==> src/rtl/serial_tx_fifo.sv <==
// Buffered serial transmitter: a small FIFO feeds an 8N1-style framer with
// optional even/odd parity and one or two stop bits, all timed in clk cycles.
module serial_tx_fifo #(
    parameter int DATA_W       = 8,
    parameter int CLKS_PER_BIT = 3,
    parameter int FIFO_DEPTH   = 4
) (
    input  logic                          clk,
    input  logic                          rst,
    input  logic [1:0]                    parity_mode,
    input  logic                          stop2,
    input  logic [DATA_W-1:0]             din,
    input  logic                          din_valid,
    output logic                          din_ready,
    output logic                          tx,
    output logic                          busy,
    output logic                          done,
    output logic [$clog2(FIFO_DEPTH):0]   fifo_count,
    output logic [2:0]                    state_dbg
);
    localparam int PTR_W  = $clog2(FIFO_DEPTH);
    localparam int CNT_W  = PTR_W + 1;
    localparam int BCNT_W = $clog2(CLKS_PER_BIT);
    localparam int IDX_W  = $clog2(DATA_W);

    typedef enum logic [2:0] {S_IDLE, S_START, S_DATA, S_PARITY, S_STOP} state_t;

    // Handshake: a word is taken on any rising edge where din_valid && din_ready.
    logic [DATA_W-1:0] mem [FIFO_DEPTH];
    logic [PTR_W-1:0]  wr_ptr_q, rd_ptr_q;
    logic [CNT_W-1:0]  count_q, count_d;
    logic              wr_en, pop;

    state_t            state_q, state_d;
    logic [BCNT_W-1:0] bcnt_q, bcnt_d;
    logic [IDX_W-1:0]  idx_q, idx_d;
    logic [DATA_W-1:0] shreg_q, shreg_d;
    logic              par_en_q, par_en_d, par_bit_q, par_bit_d;
    logic              stop2_q, stop2_d;
    logic              tx_q, tx_d;
    logic              bit_end;
    logic [DATA_W-1:0] head;

    assign din_ready  = count_q < CNT_W'(FIFO_DEPTH);
    assign wr_en      = din_valid && din_ready;
    assign fifo_count = count_q;
    assign busy       = state_q != S_IDLE;
    assign tx         = tx_q;
    assign state_dbg  = state_q;
    assign bit_end    = bcnt_q == BCNT_W'(CLKS_PER_BIT - 1);
    assign head       = mem[rd_ptr_q];

    always_ff @(posedge clk) begin
        if (wr_en) mem[wr_ptr_q] <= din;
    end

    always_comb begin
        count_d = count_q;
        case ({wr_en, pop})
            2'b10:   count_d = count_q + CNT_W'(1);
            2'b01:   count_d = count_q - CNT_W'(1);
            default: count_d = count_q;
        endcase
    end

    // tx_d is the line level for the state being entered, so tx leaves a flop.
    always_comb begin
        state_d   = state_q;
        bcnt_d    = (state_q == S_IDLE || bit_end) ? '0 : bcnt_q + BCNT_W'(1);
        idx_d     = idx_q;
        shreg_d   = shreg_q;
        par_en_d  = par_en_q;
        par_bit_d = par_bit_q;
        stop2_d   = stop2_q;
        tx_d      = tx_q;
        pop       = 1'b0;
        done      = 1'b0;
        case (state_q)
            S_IDLE: begin
                tx_d = 1'b1;
                if (count_q != '0) pop = 1'b1;
            end
            S_START: if (bit_end) begin
                state_d = S_DATA;
                idx_d   = '0;
                tx_d    = shreg_q[0];
            end
            S_DATA: if (bit_end) begin
                shreg_d = shreg_q >> 1;
                if (idx_q == IDX_W'(DATA_W - 1)) begin
                    idx_d   = '0;
                    state_d = par_en_q ? S_PARITY : S_STOP;
                    tx_d    = par_en_q ? par_bit_q : 1'b1;
                end else begin
                    idx_d = idx_q + IDX_W'(1);
                    tx_d  = shreg_q[1];
                end
            end
            S_PARITY: if (bit_end) begin
                state_d = S_STOP;
                idx_d   = '0;
                tx_d    = 1'b1;
            end
            S_STOP: if (bit_end) begin
                if (stop2_q && idx_q == '0) begin
                    idx_d = IDX_W'(1);
                end else begin
                    done    = 1'b1;
                    state_d = S_IDLE;
                    if (count_q != '0) pop = 1'b1;
                end
            end
            default: state_d = S_IDLE;
        endcase
        // Frame settings are captured with the word so later input changes
        // cannot disturb a frame already in flight.
        if (pop) begin
            state_d   = S_START;
            bcnt_d    = '0;
            shreg_d   = head;
            par_en_d  = ^parity_mode;
            par_bit_d = (^head) ^ (parity_mode == 2'b10);
            stop2_d   = stop2;
            tx_d      = 1'b0;
        end
    end

    always_ff @(posedge clk or posedge rst) begin
        if (rst) begin
            wr_ptr_q  <= '0;
            rd_ptr_q  <= '0;
            count_q   <= '0;
            state_q   <= S_IDLE;
            bcnt_q    <= '0;
            idx_q     <= '0;
            shreg_q   <= '0;
            par_en_q  <= 1'b0;
            par_bit_q <= 1'b0;
            stop2_q   <= 1'b0;
            tx_q      <= 1'b1;
        end else begin
            if (wr_en) wr_ptr_q <= wr_ptr_q + PTR_W'(1);
            if (pop)   rd_ptr_q <= rd_ptr_q + PTR_W'(1);
            count_q   <= count_d;
            state_q   <= state_d;
            bcnt_q    <= bcnt_d;
            idx_q     <= idx_d;
            shreg_q   <= shreg_d;
            par_en_q  <= par_en_d;
            par_bit_q <= par_bit_d;
            stop2_q   <= stop2_d;
            tx_q      <= tx_d;
        end
    end
endmodule

==> config.mk <==
export PLATFORM = ihp-sg13g2
export DESIGN_NAME = serial_tx_fifo
export DESIGN_NICKNAME = d
export VERILOG_FILES = /design/src/rtl/serial_tx_fifo.sv
export SDC_FILE = /design/constraint.sdc
export NUM_CORES = 1
export LEC_CHECK = 0
export BUFFER_PORTS_ARGS = -buffer_cell sg13g2_buf_2
export CAP_MARGIN = 20
export CORE_MARGIN = 25
export CORE_UTILIZATION = 53
export DETAILED_ROUTE_END_ITERATION = 10
export HOLD_SLACK_MARGIN = 0.08
export PLACE_DENSITY = 0.77
export REMOVE_ABC_BUFFERS = 1
export SYNTH_ARGS = -nofsm -noshare
export SYNTH_HDL_FRONTEND = slang
export SYNTH_SLANG_ARGS = --single-unit
==> constraint.sdc <==
create_clock -name clk -period 1.2 [get_ports clk]
set_input_delay 0.24 -clock clk [delete_from_list [all_inputs] [get_ports clk]]
set_output_delay 0.24 -clock clk [all_outputs]
set_load 0.01 [all_outputs]
* Word level (Yosys, flattened, before mapping)
Memory sizes are Yosys's and may differ from the RTL's. Index checks and enable logic that the tools add are counted.
Word-level totals: flip-flop bits (word level) 27, memory bits (writable) 32, word-level logic and storage cells 96, memories 1
Operators by class: add/sub/neg operators 6, order comparisons 1, equality and inequality tests 20, multiplexer cells 37, bitwise gates (word level) 1, reduce and logical (&&, ||, !) cells 19
Memories:
- mem | depth 4, bits a word 8, read ports 1, clocked after Yosys merged registers in 0, write ports 1, line 29 | logic [DATA_W-1:0] mem [FIFO_DEPTH];
Operators with widths (count):
- $mux W3 | 13
- $mux W8 | 3
- $ne A3 B3 Y1 const B | 6
- $pmux W3 S5 | 1
- $mux W1 | 14
- $pmux W3 S3 | 1
- $reduce_bool A3 Y1 | 3
- $ne A2 B2 Y1 const B | 4
- $reduce_xor A8 Y1 | 1
- $reduce_and A7 Y1 | 1
- $add A2 B1 Y2 const B | 3
- $add A3 B1 Y3 const B | 2
- $eq A2 B2 Y1 const B | 3
- $eq A3 B2 Y1 const B | 2
- $eq A3 B3 Y1 const B | 2
- $logic_not A3 Y1 | 2
- $pmux W3 S2 | 1
- $reduce_bool A2 Y1 | 3
- $reduce_and A5 Y1 | 1
- $reduce_bool A5 Y1 | 1
- $mux W2 | 2
- $pmux W1 S4 | 1
- $reduce_and A4 Y1 | 1
- $eq A3 B1 Y1 const B | 1
- other kinds (11) | 12

* Longest topological paths before layout
Gate-level depths: netlist of run 1.
depth after elaboration 7, depth in mapped cells 8

* Worst setup path before layout of run 1
No wires, ideal clock.
path kind flip-flop to flip-flop, start register idx_q[0], end register count_q[1], in the netlist fifo_count[1], arrival time 1.063 ns, required time 1.076 ns, path slack 0.013 ns, stages on the path, launching flop included 9, buffers on the path 2, cells stage by stage dfrbpq_1 -> nor2_1 -> a21oi_2 -> o21ai_1 -> nand2b_1 -> buf_8 -> buf_16 -> mux2_1 -> xnor2_1
Between the ends: word-level cells in the longest chain between the ends 7, elaborated cells on any way between the ends 9, those cells by class 2 x eq/ne; 4 x mux; 3 x reduce/logical
Ends and longest elaborated chain:
- start, declared | line 36 | logic [IDX_W-1:0] idx_q, idx_d;
- start signal, assigned | line 147 | idx_q <= idx_d;
- $logic_not A3 Y1 * | line 105 | if (stop2_q && idx_q == '0) begin
- $logic_and A1 B1 Y1 * | line 105
- $mux W1 * | line 105
- $mux W1 * | line 104 | S_STOP: if (bit_end) begin
- $pmux W1 S2 * | line 78 | case (state_q)
- $eq A2 B1 Y1 / $eq A2 B2 Y1 (equally long branches) | line 59 | case ({wr_en, pop})
- $pmux W3 S2 / $reduce_bool A2 Y1 (equally long branches)
- end signal, assigned | line 144 | count_q <= count_d;
- end, declared | line 31 | logic [CNT_W-1:0] count_q, count_d;
Every way passes the cells marked *; elsewhere a longest branch is shown, timed or not. A chain may end at the register's enable or synchronous reset.

* Worst setup path in the final report of run 1
start register stop2_q, end register shreg_q[3]
Between the ends: word-level cells in the longest chain between the ends 6, elaborated cells on any way between the ends 8, those cells by class 4 x mux; 4 x reduce/logical
Ends and longest elaborated chain:
- start, declared | line 39 | logic stop2_q, stop2_d;
- start signal, assigned | line 151 | stop2_q <= stop2_d;
- $logic_and A1 B1 Y1 * | line 105
- $mux W1 * | line 105
- $mux W1 * | line 104
- $pmux W1 S2 * | line 78
- $reduce_bool A2 Y1 (no source line)
- $reduce_and A2 Y1 (no source line)
- end signal, assigned | line 148 | shreg_q <= shreg_d;
- end, declared | line 37 | logic [DATA_W-1:0] shreg_q, shreg_d;
Marked as above.

==> run summary, run 1 <==
PortBufs = 23
FP Rows = 26
Antenna violations before repair = 0
Slowest stage delay, CP = 0.18 ns
Area leader, netlist = dfrbpq_1
First-pass DRT Iterations = 4
GP Congestion = 0.500
Avg Cell Area, Syn = 22.8 um2
Hold_ws = 0.122 ns
Starting Density = 0.543
Post-route DRC = 0
Synth-to-layout area growth = 23.2%
Crit-path max FO = 5
CTS Hold Buffers Added = 0
Final Hold Vio Count = 0
Top-area cell type share of the netlist area = 0.545
CP Launch Type = flop
Area after DPL = 0.00594 mm2
Largest net degree at the start of global routing = 17
Diodes inserted = 0
TritonCTS buffer count = 17
Overall power = 0.00850 W
CP most frequent cell = mux2_1
PD cells = 1300 mW/mm2
WHS Path Cells = 2
Drt via density = 5.62
Register area share after synthesis = 0.545
Slew HR = 0.903
Final Cycle Share = 1.05
Ports = 24
Nets = 360
Total grt overflow = 0
Post-Synthesis Cells = 233
Clock Sink Count = 59
FF-to-FF path depth = 8
Routed length per instance = 23.7 um
Status = finished with violations
Tap Cells = 0
Global Route Usage Sum = 0.0540
Core box area = 0.00977 mm2
Die Wd = 150 um
Chip height = 150 um
Most common cell in the netlist = dfrbpq_1
Synth Warn # = 1
Vias = 1961
Clock Tree Root = buf_4
DR iter-0 viols = 86
CTS tree = done
Multi-input logic area = 0.00223 mm2
Global-route wire length before repair = 13200 um
Dominant synthesized flop cell = dfrbpq_1
Worst setup path category = flop to flop
Setup crit end kind = flop
Slew Limit Fails = 0
Unrepaired setup endpoints after global routing = true
Worst skew pair latency = 0.33 ns
DP HPWL = 6200 um
Min cycle time layout = 1.26 ns
Seq. cell area = 0.00290 mm2
Cell Area, Synth = 0.00531 mm2
Measured slew at the worst slew-check pin = 0.242 ns
Clock Tree Buf Depth = 2
Worst setup margin = -0.0583 ns
Worst endpoint data arrival time = 1.47 ns
MaxCap Viol Count = 0
Endpoints failing setup = 10
Synth Register Bits = 59
Worst vdd ir = 7540 uV
Filler cell count = 460
Worst Skew = 0.00396 ns
Slowest CP cell = dfrbpq_1
Synth cell types = 34
Synth cell count leaders = dfrbpq_1 (59), mux2_1 (45), o21ai_1 (15), xnor2_1 (13), inv_1 (11)
Leakage = 247 nW
Antenna viol nets, final = 0
Failing checks = max-fanout violations, negative setup slack
CTS HTree Levels = 4
Pins over their fanout limit = 1
Clock-pin slew on the worst setup and hold paths = 0.03 ns
Die ar. = 0.0225 mm2
Fmax = 795 MHz
Final wirelength = 8260 um
Post-route cell area = 0.00654 mm2
Synth area leaders = dfrbpq_1 (54%), mux2_1 (15%), mux4_1 (5.7%)
Hold Crit Class = primary input to flop
Share of cells above drive strength 1 = 0.221
CP required = 1.41 ns
CP cell instances = nor2b_2 -> a21oi_2 -> buf_1 -> o21ai_1 -> nand2b_2 -> buf_8 -> mux2_1 -> mux2_1
Setup tns final = -0.367 ns
Vias in the first global route = 2108
==> layout make-up <==
type,count,area share
tie cells,32,0.0355
inverters,11,0.00916
multi-input cells,154,0.341
repair buffers,71,0.107
clock inverters,5,0.00416
flip-flops and latches,59,0.443
clock buffers,17,0.0600
==> critical path, delay by kind of cell (launching register included) <==
| kind | cells | cell delay (ns) |
|---|---|---|
| AOI/OAI and AO/OA | 2 | 0.20 |
| buffers and inverters | 2 | 0.18 |
| DFF | 1 | 0.18 |
| muxes | 2 | 0.29 |
| and+or+nand+nor | 2 | 0.29 |
==> cells by family (layout without fill, tap and decap cells) <==
family,count (synthesis),after routing,synth area share
xor+xnor,16,16,0.0438
buf+inv,19,104,0.0376
simple gates,52,52,0.0930
mux,57,57,0.226
compound gates,29,29,0.0530
flops,59,59,0.545
other cells,1,32,0.00137
==> layer usage <==
metal	GRT usage	up-vias	routed length (um)	part of all wire
Metal2	0.136	838	4550	0.55
Metal4	0	0	230	0.028
Metal1	-	1079	-	-
Metal5	0	-	0	0
Metal3	0.0860	44	3480	0.42
==> what timing repair did <==
item                       in CTS  in global routing
setup buffers                   8                  6
pin swaps                       1                  3
setup endpoints to repair       3                 11
resized for setup              11                  6
hold endpoints to repair        0                  0
==> layout by cell type, fill, tap and decap left out, types with 2 or more instances in the layout <==
master	netlist	routed
a21o_1	3	3
a21oi_1	9	9
and3_1	2	2
buf_1	2	32
buf_2	2	30
buf_4	1	3
buf_8	2	23
dfrbpq_1	59	55
dfrbpq_2	0	4
inv_1	11	16
mux2_1	45	45
mux2_2	4	4
mux4_1	8	8
nand2_1	10	10
nand2b_1	5	4
nand2b_2	1	2
nand3_1	5	5
nand4_1	2	2
nor2_1	6	5
nor2_2	4	5
nor2b_1	4	3
nor3_1	4	3
nor3_2	2	3
nor4_1	2	2
o21ai_1	15	15
or2_1	2	2
tiehi	1	32
xnor2_1	13	13
xor2_1	3	3
==> stage by stage <==
| step | utilization | std cells | setup slack [ns] |
|---|---|---|---|
| detailed placement | 0.608 | 313 | -0.0160 |
| global route | 0.669 | 349 | -0.105 |
| floorplan | - | 256 | -0.194 |
| global placement | 0.608 | 313 | 0.0277 |
| CTS | 0.662 | 343 | -0.0434 |
| finish | 0.669 | 349 | -0.0583 |
==> flip-flops by register name, summed over array words and instances, names as in the netlist <==
register,count
par_en_q,1
shreg_q,8
stop2_q,1
tx,1
bcnt_q,2
fifo_count,3
idx_q,3
mem,32
state_dbg,3
par_bit_q,1
wr_ptr_q,2
rd_ptr_q,2
==> final timing paths <==
kind                           start          end  slack (ns)
max                          stop2_q   shreg_q[3]       -0.06
min                            stop2      stop2_q        0.12
max reg2reg                  stop2_q   shreg_q[3]       -0.06
min reg2reg                bcnt_q[1]    bcnt_q[0]        0.29
max in group asynchronous        rst    bcnt_q[1]        0.65
min in group asynchronous        rst  wr_ptr_q[0]        0.23
==> report_power, final <==
group	total (W)	switching [W]	internal [W]
clock network	0.00156	0.000548	0.00101
logic	0.00278	0.00112	0.00166
registers	0.00415	0.000331	0.00382
total	0.00850	0.00200	0.00650
No activity file was read; power rests on OpenSTA's default activity.
==> run 2: changes to the inputs <==
==> config.mk (replaced) <==
export PLATFORM = ihp-sg13g2
export DESIGN_NAME = serial_tx_fifo
export DESIGN_NICKNAME = d
export VERILOG_FILES = /design/src/rtl/serial_tx_fifo.sv
export SDC_FILE = /design/constraint.sdc
export NUM_CORES = 1
export LEC_CHECK = 0
export CAP_MARGIN = 20
export CORE_MARGIN = 25
export CORE_UTILIZATION = 56
export DETAILED_ROUTE_END_ITERATION = 10
export DONT_BUFFER_PORTS = 1
export PLACE_DENSITY = 0.78
export REMOVE_ABC_BUFFERS = 1
export SYNTH_ARGS = -nofsm -noshare
export SYNTH_HDL_FRONTEND = slang
export SYNTH_SLANG_ARGS = --single-unit
==> run summary, run 2 (synthesized netlist as in run 1, its figures left out) <==
Most common cell after layout, fill and taps aside = dfrbpq_1 (unchanged)
Diodes inserted = 0 (unchanged)
Min cycle time layout = 1.24 ns (was 1.26 ns)
Share of cells above drive strength 1 = 0.177 (was 0.221)
PD cells = 1340 mW/mm2 (was 1300 mW/mm2)
FF-to-FF path depth = 7 (was 8)
Vias = 2085 (was 1961)
Multi-input logic area = 0.00223 mm2 (unchanged)
WL Metal4 = 486 um (was 230 um)
Largest registers = mem x32, shreg_q x8 (unchanged)
Status = finished with violations (unchanged)
Top reg by flops = mem (unchanged)
WHS Path Cells = 1 (was 2)
Post-layout util = 0.703 (was 0.669)
Vias in the first global route = 2061 (was 2108)
Worst flop-to-flop path endpoint = par_bit_q (was shreg_q[3])
TritonCTS buffer count = 17 (unchanged)
Metal3 WL = 3470 um (was 3480 um)
Clock Tree Buf Depth = 2 (unchanged)
Drt via density = 6.26 (was 5.62)
Crit-path max FO = 3 (was 5)
Die Wd = 147 um (was 150 um)
CP Launch Type = flop (unchanged)
MaxCap Viol Count = 0 (unchanged)
Slew HR = 0.909 (was 0.903)
RR Startpoint = rd_ptr_q[0] (was stop2_q)
Area after DPL = 0.00576 mm2 (was 0.00594 mm2)
Pins over their fanout limit = 1 (unchanged)
Core box area = 0.00912 mm2 (was 0.00977 mm2)
Global-route wire length before repair = 13600 um (was 13200 um)
CTS tree = done (unchanged)
Slowest stage delay, CP = 0.18 ns (about the same)
Largest net degree at the start of global routing = 17 (unchanged)
Ports = 24 (unchanged)
GP Congestion = 0.500 (about the same)
CP required = 0.96 ns (was 1.41 ns)
DP HPWL = 6200 um (about the same)
Failing checks = max-fanout violations, negative setup slack (unchanged)
Final wirelength = 8790 um (was 8260 um)
FP Rows = 25 (was 26)
Most frequent cells in the layout = dfrbpq_1 (56), mux2_1 (45), buf_1 (35) (was dfrbpq_1 (55), mux2_1 (45), tiehi (32), buf_1 (32), buf_2 (30))
Setup crit end kind = output port (was flop)
Filler cell count = 402 (was 460)
Critical path depth = 4 (was 8)
Nets = 344 (was 360)
Unrepaired setup endpoints after global routing = true (unchanged)
Hold_sp = din[7] (was stop2)
Fmax = 809 MHz (was 795 MHz)
Die ar. = 0.0217 mm2 (was 0.0225 mm2)
CTS HTree Levels = 4 (unchanged)
Hold EP = mem[3][7] (was stop2_q)
Global Route Usage Sum = 0.0580 (was 0.0540)
CP cell instances = nand2b_2 -> a21oi_2 -> buf_8 -> and3_2 (was nor2b_2 -> a21oi_2 -> buf_1 -> o21ai_1 -> nand2b_2 -> buf_8 -> mux2_1 -> mux2_1)
Tap Cells = 0 (unchanged)
Clock-pin slew on the worst setup and hold paths = 0.03 ns (about the same)
Overall power = 0.00857 W (was 0.00850 W)
Antenna violations before repair = 0 (unchanged)
Worst setup margin = -0.0355 ns (was -0.0583 ns)
R2R Setup Slk = 0.01 ns (was -0.06 ns)
Starting Density = 0.582 (was 0.543)
Final Hold Vio Count = 0 (unchanged)
Routed length per instance = 26.4 um (was 23.7 um)
Clock Tree Root = buf_4 (unchanged)
Total grt overflow = 0 (unchanged)
Worst vdd ir = 11300 uV (was 7540 uV)
Seq. cell area = 0.00290 mm2 (about the same)
Slowest CP cell = dfrbpq_2 (was dfrbpq_1)
Leakage = 214 nW (was 247 nW)
Hold Crit Class = primary input to flop (unchanged)
First-pass DRT Iterations = 4 (unchanged)
Antenna viol nets, final = 0 (unchanged)
CP delay by family, top = simple AND/OR/NAND/NOR gates (unchanged)
Post-route DRC = 0 (unchanged)
Worst skew pair latency = 0.33 ns (about the same)
Bufs and invs on worst path = 1 (was 2)
DR iter-0 viols = 150 (was 86)
Worst endpoint data arrival time = 1.00 ns (was 1.47 ns)
Chip height = 147 um (was 150 um)
Worst setup path category = flop to output port (was flop to flop)
Max reg flops = 32 (unchanged)
Metal2 WL = 4830 um (was 4550 um)
Worst Skew = 0.00369 ns (was 0.00396 ns)
Final Cycle Share = 1.03 (was 1.05)
Measured slew at the worst slew-check pin = 0.229 ns (was 0.242 ns)
Synth-to-layout area growth = 20.8% (was 23.2%)
Slew Limit Fails = 0 (unchanged)
Clock Sink Count = 59 (unchanged)
Endpoints failing setup = 1 (was 10)
Post-route cell area = 0.00641 mm2 (was 0.00654 mm2)
PortBufs = 0 (was 23)
[run 2: cell count changes in the layout (fill, tap and decap cells not counted)]
cell      change
and3_1        -1
and3_2        +1
buf_1         +3
buf_2        -20
buf_4         -1
buf_8         +2
dfrbpq_1      +1
dfrbpq_2      -1
inv_1         -1
inv_2         +1
[run 2: area by class of cell]
cell class	count	area share
repair buffers	55	0.0892
flip-flops and latches	59	0.452
multi-input cells	154	0.348
tie cells	32	0.0362
clock buffers	17	0.0612
clock inverters	5	0.00425
inverters	11	0.00963
[run 2: how the worst max path moves through the flow]
stage | startpoint | end
2_1_floorplan | bcnt_q[0] | shreg_q[0]
3_3_place_gp | rd_ptr_q[0] | par_bit_q
3_5_place_dp | idx_q[0] | shreg_q[2]
4_1_cts | bcnt_q[0] | done
5_1_grt | bcnt_q[0] | done
6_report | bcnt_q[0] | done
[run 2: metrics by stage]
| stage | TNS, ns | std cells | setup slack (ns) | hold slack [ns] |
|---|---|---|---|---|
| 2_1_floorplan | -1.80 | 256 | -0.194 | 0.248 |
| 3_3_place_gp | 0 | 296 | 0.0104 | 0.259 |
| 3_5_place_dp | -0.0201 | 296 | -0.0103 | 0.267 |
| 4_1_cts | -0.0531 | 327 | -0.0531 | 0.0219 |
| 5_1_grt | -0.533 | 333 | -0.105 | 0.00238 |
| 6_report | -0.0355 | 333 | -0.0355 | 0.0372 |
[run 2: per-layer routing]
| metal | track usage | share of wire | vias up |
|---|---|---|---|
| Metal3 | 0.0791 | 0.40 | 81 |
| Metal5 | 0 | 0 | - |
| Metal2 | 0.161 | 0.55 | 956 |
| Metal1 | - | - | 1048 |
| Metal4 | 0.00212 | 0.055 | 0 |
[run 2: where the power goes]
group	switching (W)	internal [W]	total [W]
Combinational	0.00113	0.00168	0.00281
Clock	0.000573	0.00101	0.00159
Sequential	0.000353	0.00382	0.00417
[run 2: what timing repair did]
item / CTS / global route
hold endpoints to repair: 0 / 0
resized for setup: 12 / 11
setup buffers: 9 / 6
setup endpoints to repair: 11 / 16
hold buffers: 0 / 0
cloned: 0 / 0
pin swaps: 2 / 3
==> run 3: changes to the inputs <==
--- a/config.mk
+++ b/config.mk
@@ -6,6 +6,7 @@
 export NUM_CORES = 1
 export LEC_CHECK = 0
 export CAP_MARGIN = 20
+export CORE_ASPECT_RATIO = 1.4
 export CORE_MARGIN = 25
 export CORE_UTILIZATION = 56
 export DETAILED_ROUTE_END_ITERATION = 10
==> run summary, run 3 (synthesized netlist as in run 1, its figures left out) <==
Status = finished with violations (unchanged)
Failing checks = max-fanout violations, negative setup slack (unchanged)
Pins over their fanout limit = 1 (unchanged)
Vias = 1893 (was 2085)
Nets = 334 (was 344)
Leakage = 225 nW (was 214 nW)
TritonCTS buffer count = 17 (unchanged)
Clock-pin slew on the worst setup and hold paths = 0.03 ns (about the same)
CP Launch Type = flop (unchanged)
First-pass DRT Iterations = 4 (unchanged)
Global Route Usage Sum = 0.0563 (was 0.0580)
CTS HTree Levels = 4 (unchanged)
Worst Skew = 0.00332 ns (was 0.00369 ns)
Overall power = 0.00838 W (was 0.00857 W)
Clock Tree Root = buf_4 (unchanged)
Final Hold Vio Count = 0 (unchanged)
Die ar. = 0.0218 mm2 (was 0.0217 mm2)
Crit-path max FO = 5 (was 3)
Ports = 24 (unchanged)
Routed length per instance = 25.3 um (was 26.4 um)
Chip height = 165 um (was 147 um)
Starting Density = 0.573 (was 0.582)
Synth-to-layout area growth = 18.4% (was 20.8%)
Drt via density = 5.86 (was 6.26)
Fmax = 819 MHz (was 809 MHz)
Max reg flops = 32 (unchanged)
CTS tree = done (unchanged)
Worst skew pair latency = 0.33 ns (about the same)
WHS Path Cells = 1 (unchanged)
Hold Crit Class = primary input to flop (unchanged)
Clock Tree Buf Depth = 2 (unchanged)
PortBufs = 0 (unchanged)
Metal3 WL = 3160 um (was 3470 um)
Final wirelength = 8160 um (was 8790 um)
Metal2 WL = 4790 um (was 4830 um)
Slew HR = 0.905 (was 0.909)
MaxCap Viol Count = 0 (unchanged)
Clk pwr share = 0.188 (was 0.185)
Largest registers = mem x32, shreg_q x8 (unchanged)
Unrepaired setup endpoints after global routing = true (unchanged)
Post-route DRC = 0 (unchanged)
Antenna violations before repair = 0 (unchanged)
DR iter-0 viols = 113 (was 150)
Filler cell count = 433 (was 402)
Top reg by flops = mem (unchanged)
Tap Cells = 0 (unchanged)
PD cells = 1330 mW/mm2 (was 1340 mW/mm2)
Global-route wire length before repair = 13300 um (was 13600 um)
Final Cycle Share = 1.02 (was 1.03)
Sequential power share = 0.494 (was 0.487)
Dpl ws = -0.0390 ns (was -0.0103 ns)
Int Power = 0.00640 W (was 0.00651 W)
Sw Ratio = 0.236 (was 0.240)
WL Metal4 = 208 um (was 486 um)
Worst endpoint data arrival time = 1.42 ns (was 1.00 ns)
Diodes inserted = 0 (unchanged)
FP Rows = 30 (was 25)
Vias in the first global route = 2017 (was 2061)
Post-layout util = 0.679 (was 0.703)
DP HPWL = 6060 um (was 6200 um)
Endpoints failing setup = 1 (unchanged)
Most frequent cells in the layout = dfrbpq_1 (56), mux2_1 (45), tiehi (32) (was dfrbpq_1 (56), mux2_1 (45), buf_1 (35))
Measured slew at the worst slew-check pin = 0.239 ns (was 0.229 ns)
Min cycle time layout = 1.22 ns (was 1.24 ns)
Worst vdd ir = 20500 uV (was 11300 uV)
Core box area = 0.00925 mm2 (was 0.00912 mm2)
FF-to-FF path depth = 7 (unchanged)
Share of cells above drive strength 1 = 0.176 (was 0.177)
Largest net degree at the start of global routing = 17 (unchanged)
CTS Hold Buffers Added = 0 (unchanged)
CP required = 1.40 ns (was 0.96 ns)
Worst setup margin = -0.0213 ns (was -0.0355 ns)
Net Sw Power = 0.00197 W (was 0.00206 W)
Total grt overflow = 0 (unchanged)
Most common cell after layout, fill and taps aside = dfrbpq_1 (unchanged)
GP Congestion = 0.493 (was 0.500)
Die Wd = 132 um (was 147 um)
Setup crit end kind = flop (was output port)
Worst setup path category = flop to flop (was flop to output port)
Logic pwr share = 0.318 (was 0.328)
Slew Limit Fails = 0 (unchanged)
Clock Sink Count = 59 (unchanged)
Antenna viol nets, final = 0 (unchanged)
[run 3: cell type report]
type,count,area (um2),share of cell area
clock inverter,5,27.2,0.00433
timing repair buffer,45,448,0.0713
clock buffer,17,392,0.0624
multi-input combinational,154,2230,0.355
sequential,59,2900,0.461
inverter,11,59.9,0.00953
tie,32,232,0.0370
[run 3: stage by stage]
| stage | cell area (um2) | TNS [ns] | instances | hold WS, ns |
|---|---|---|---|---|
| final | 6280 | -0.0213 | 323 | 0.0371 |
| after global routing | 6280 | -0.333 | 323 | 0.00592 |
| after floorplan | 5390 | -1.80 | 256 | 0.248 |
| after global placement | 5720 | -0.000836 | 290 | 0.258 |
| after detailed placement | 5720 | -0.204 | 290 | 0.263 |
| after CTS | 6180 | -0.0238 | 316 | 0.0208 |
[run 3: final timing paths]
path                                  start          end  slack (ns)
worst max register to register  rd_ptr_q[0]    par_bit_q       -0.02
min in group asynchronous               rst  wr_ptr_q[1]        0.25
worst min-delay path                 din[6]    mem[0][6]        0.04
worst min register to register    bcnt_q[0]    bcnt_q[0]        0.26
max in group asynchronous               rst   shreg_q[0]        0.68
worst max-delay path            rd_ptr_q[0]    par_bit_q       -0.02
[run 3: layer usage]
metal	vias up	part of all wire	global-route usage
Metal4	0	0.026	0
Metal1	1029	-	-
Metal5	-	0	0
Metal2	827	0.59	0.157
Metal3	37	0.39	0.0789
[run 3: what timing repair did]
| action | CTS | global route |
|---|---|---|
| pin swaps | 2 | 7 |
| setup buffers | 4 | 7 |
| endpoints found under the setup margin | 11 | 15 |
| gates resized for setup | 4 | 12 |
[run 3: power by group through the flow]
| stage | Sequential (W) | Combinational (W) | Clock [W] |
|---|---|---|---|
| 2_1_floorplan | 0.00420 | 0.00178 | 0 |
| 3_3_place_gp | 0.00414 | 0.00244 | 0 |
| 3_5_place_dp | 0.00417 | 0.00249 | 0 |
| 4_1_cts | 0.00414 | 0.00254 | 0.00160 |
| 5_1_grt | 0.00421 | 0.00292 | 0.00170 |
| 6_report | 0.00414 | 0.00266 | 0.00157 |
[run 3: critical path, stage by stage, from the launching register on]
cell,delay [ns]
dfrbpq_2,0.20
buf_8,0.09
mux4_1,0.25
xnor2_1,0.12
xnor2_1,0.12
xnor2_1,0.12
xnor2_1,0.11
o21ai_1,0.09
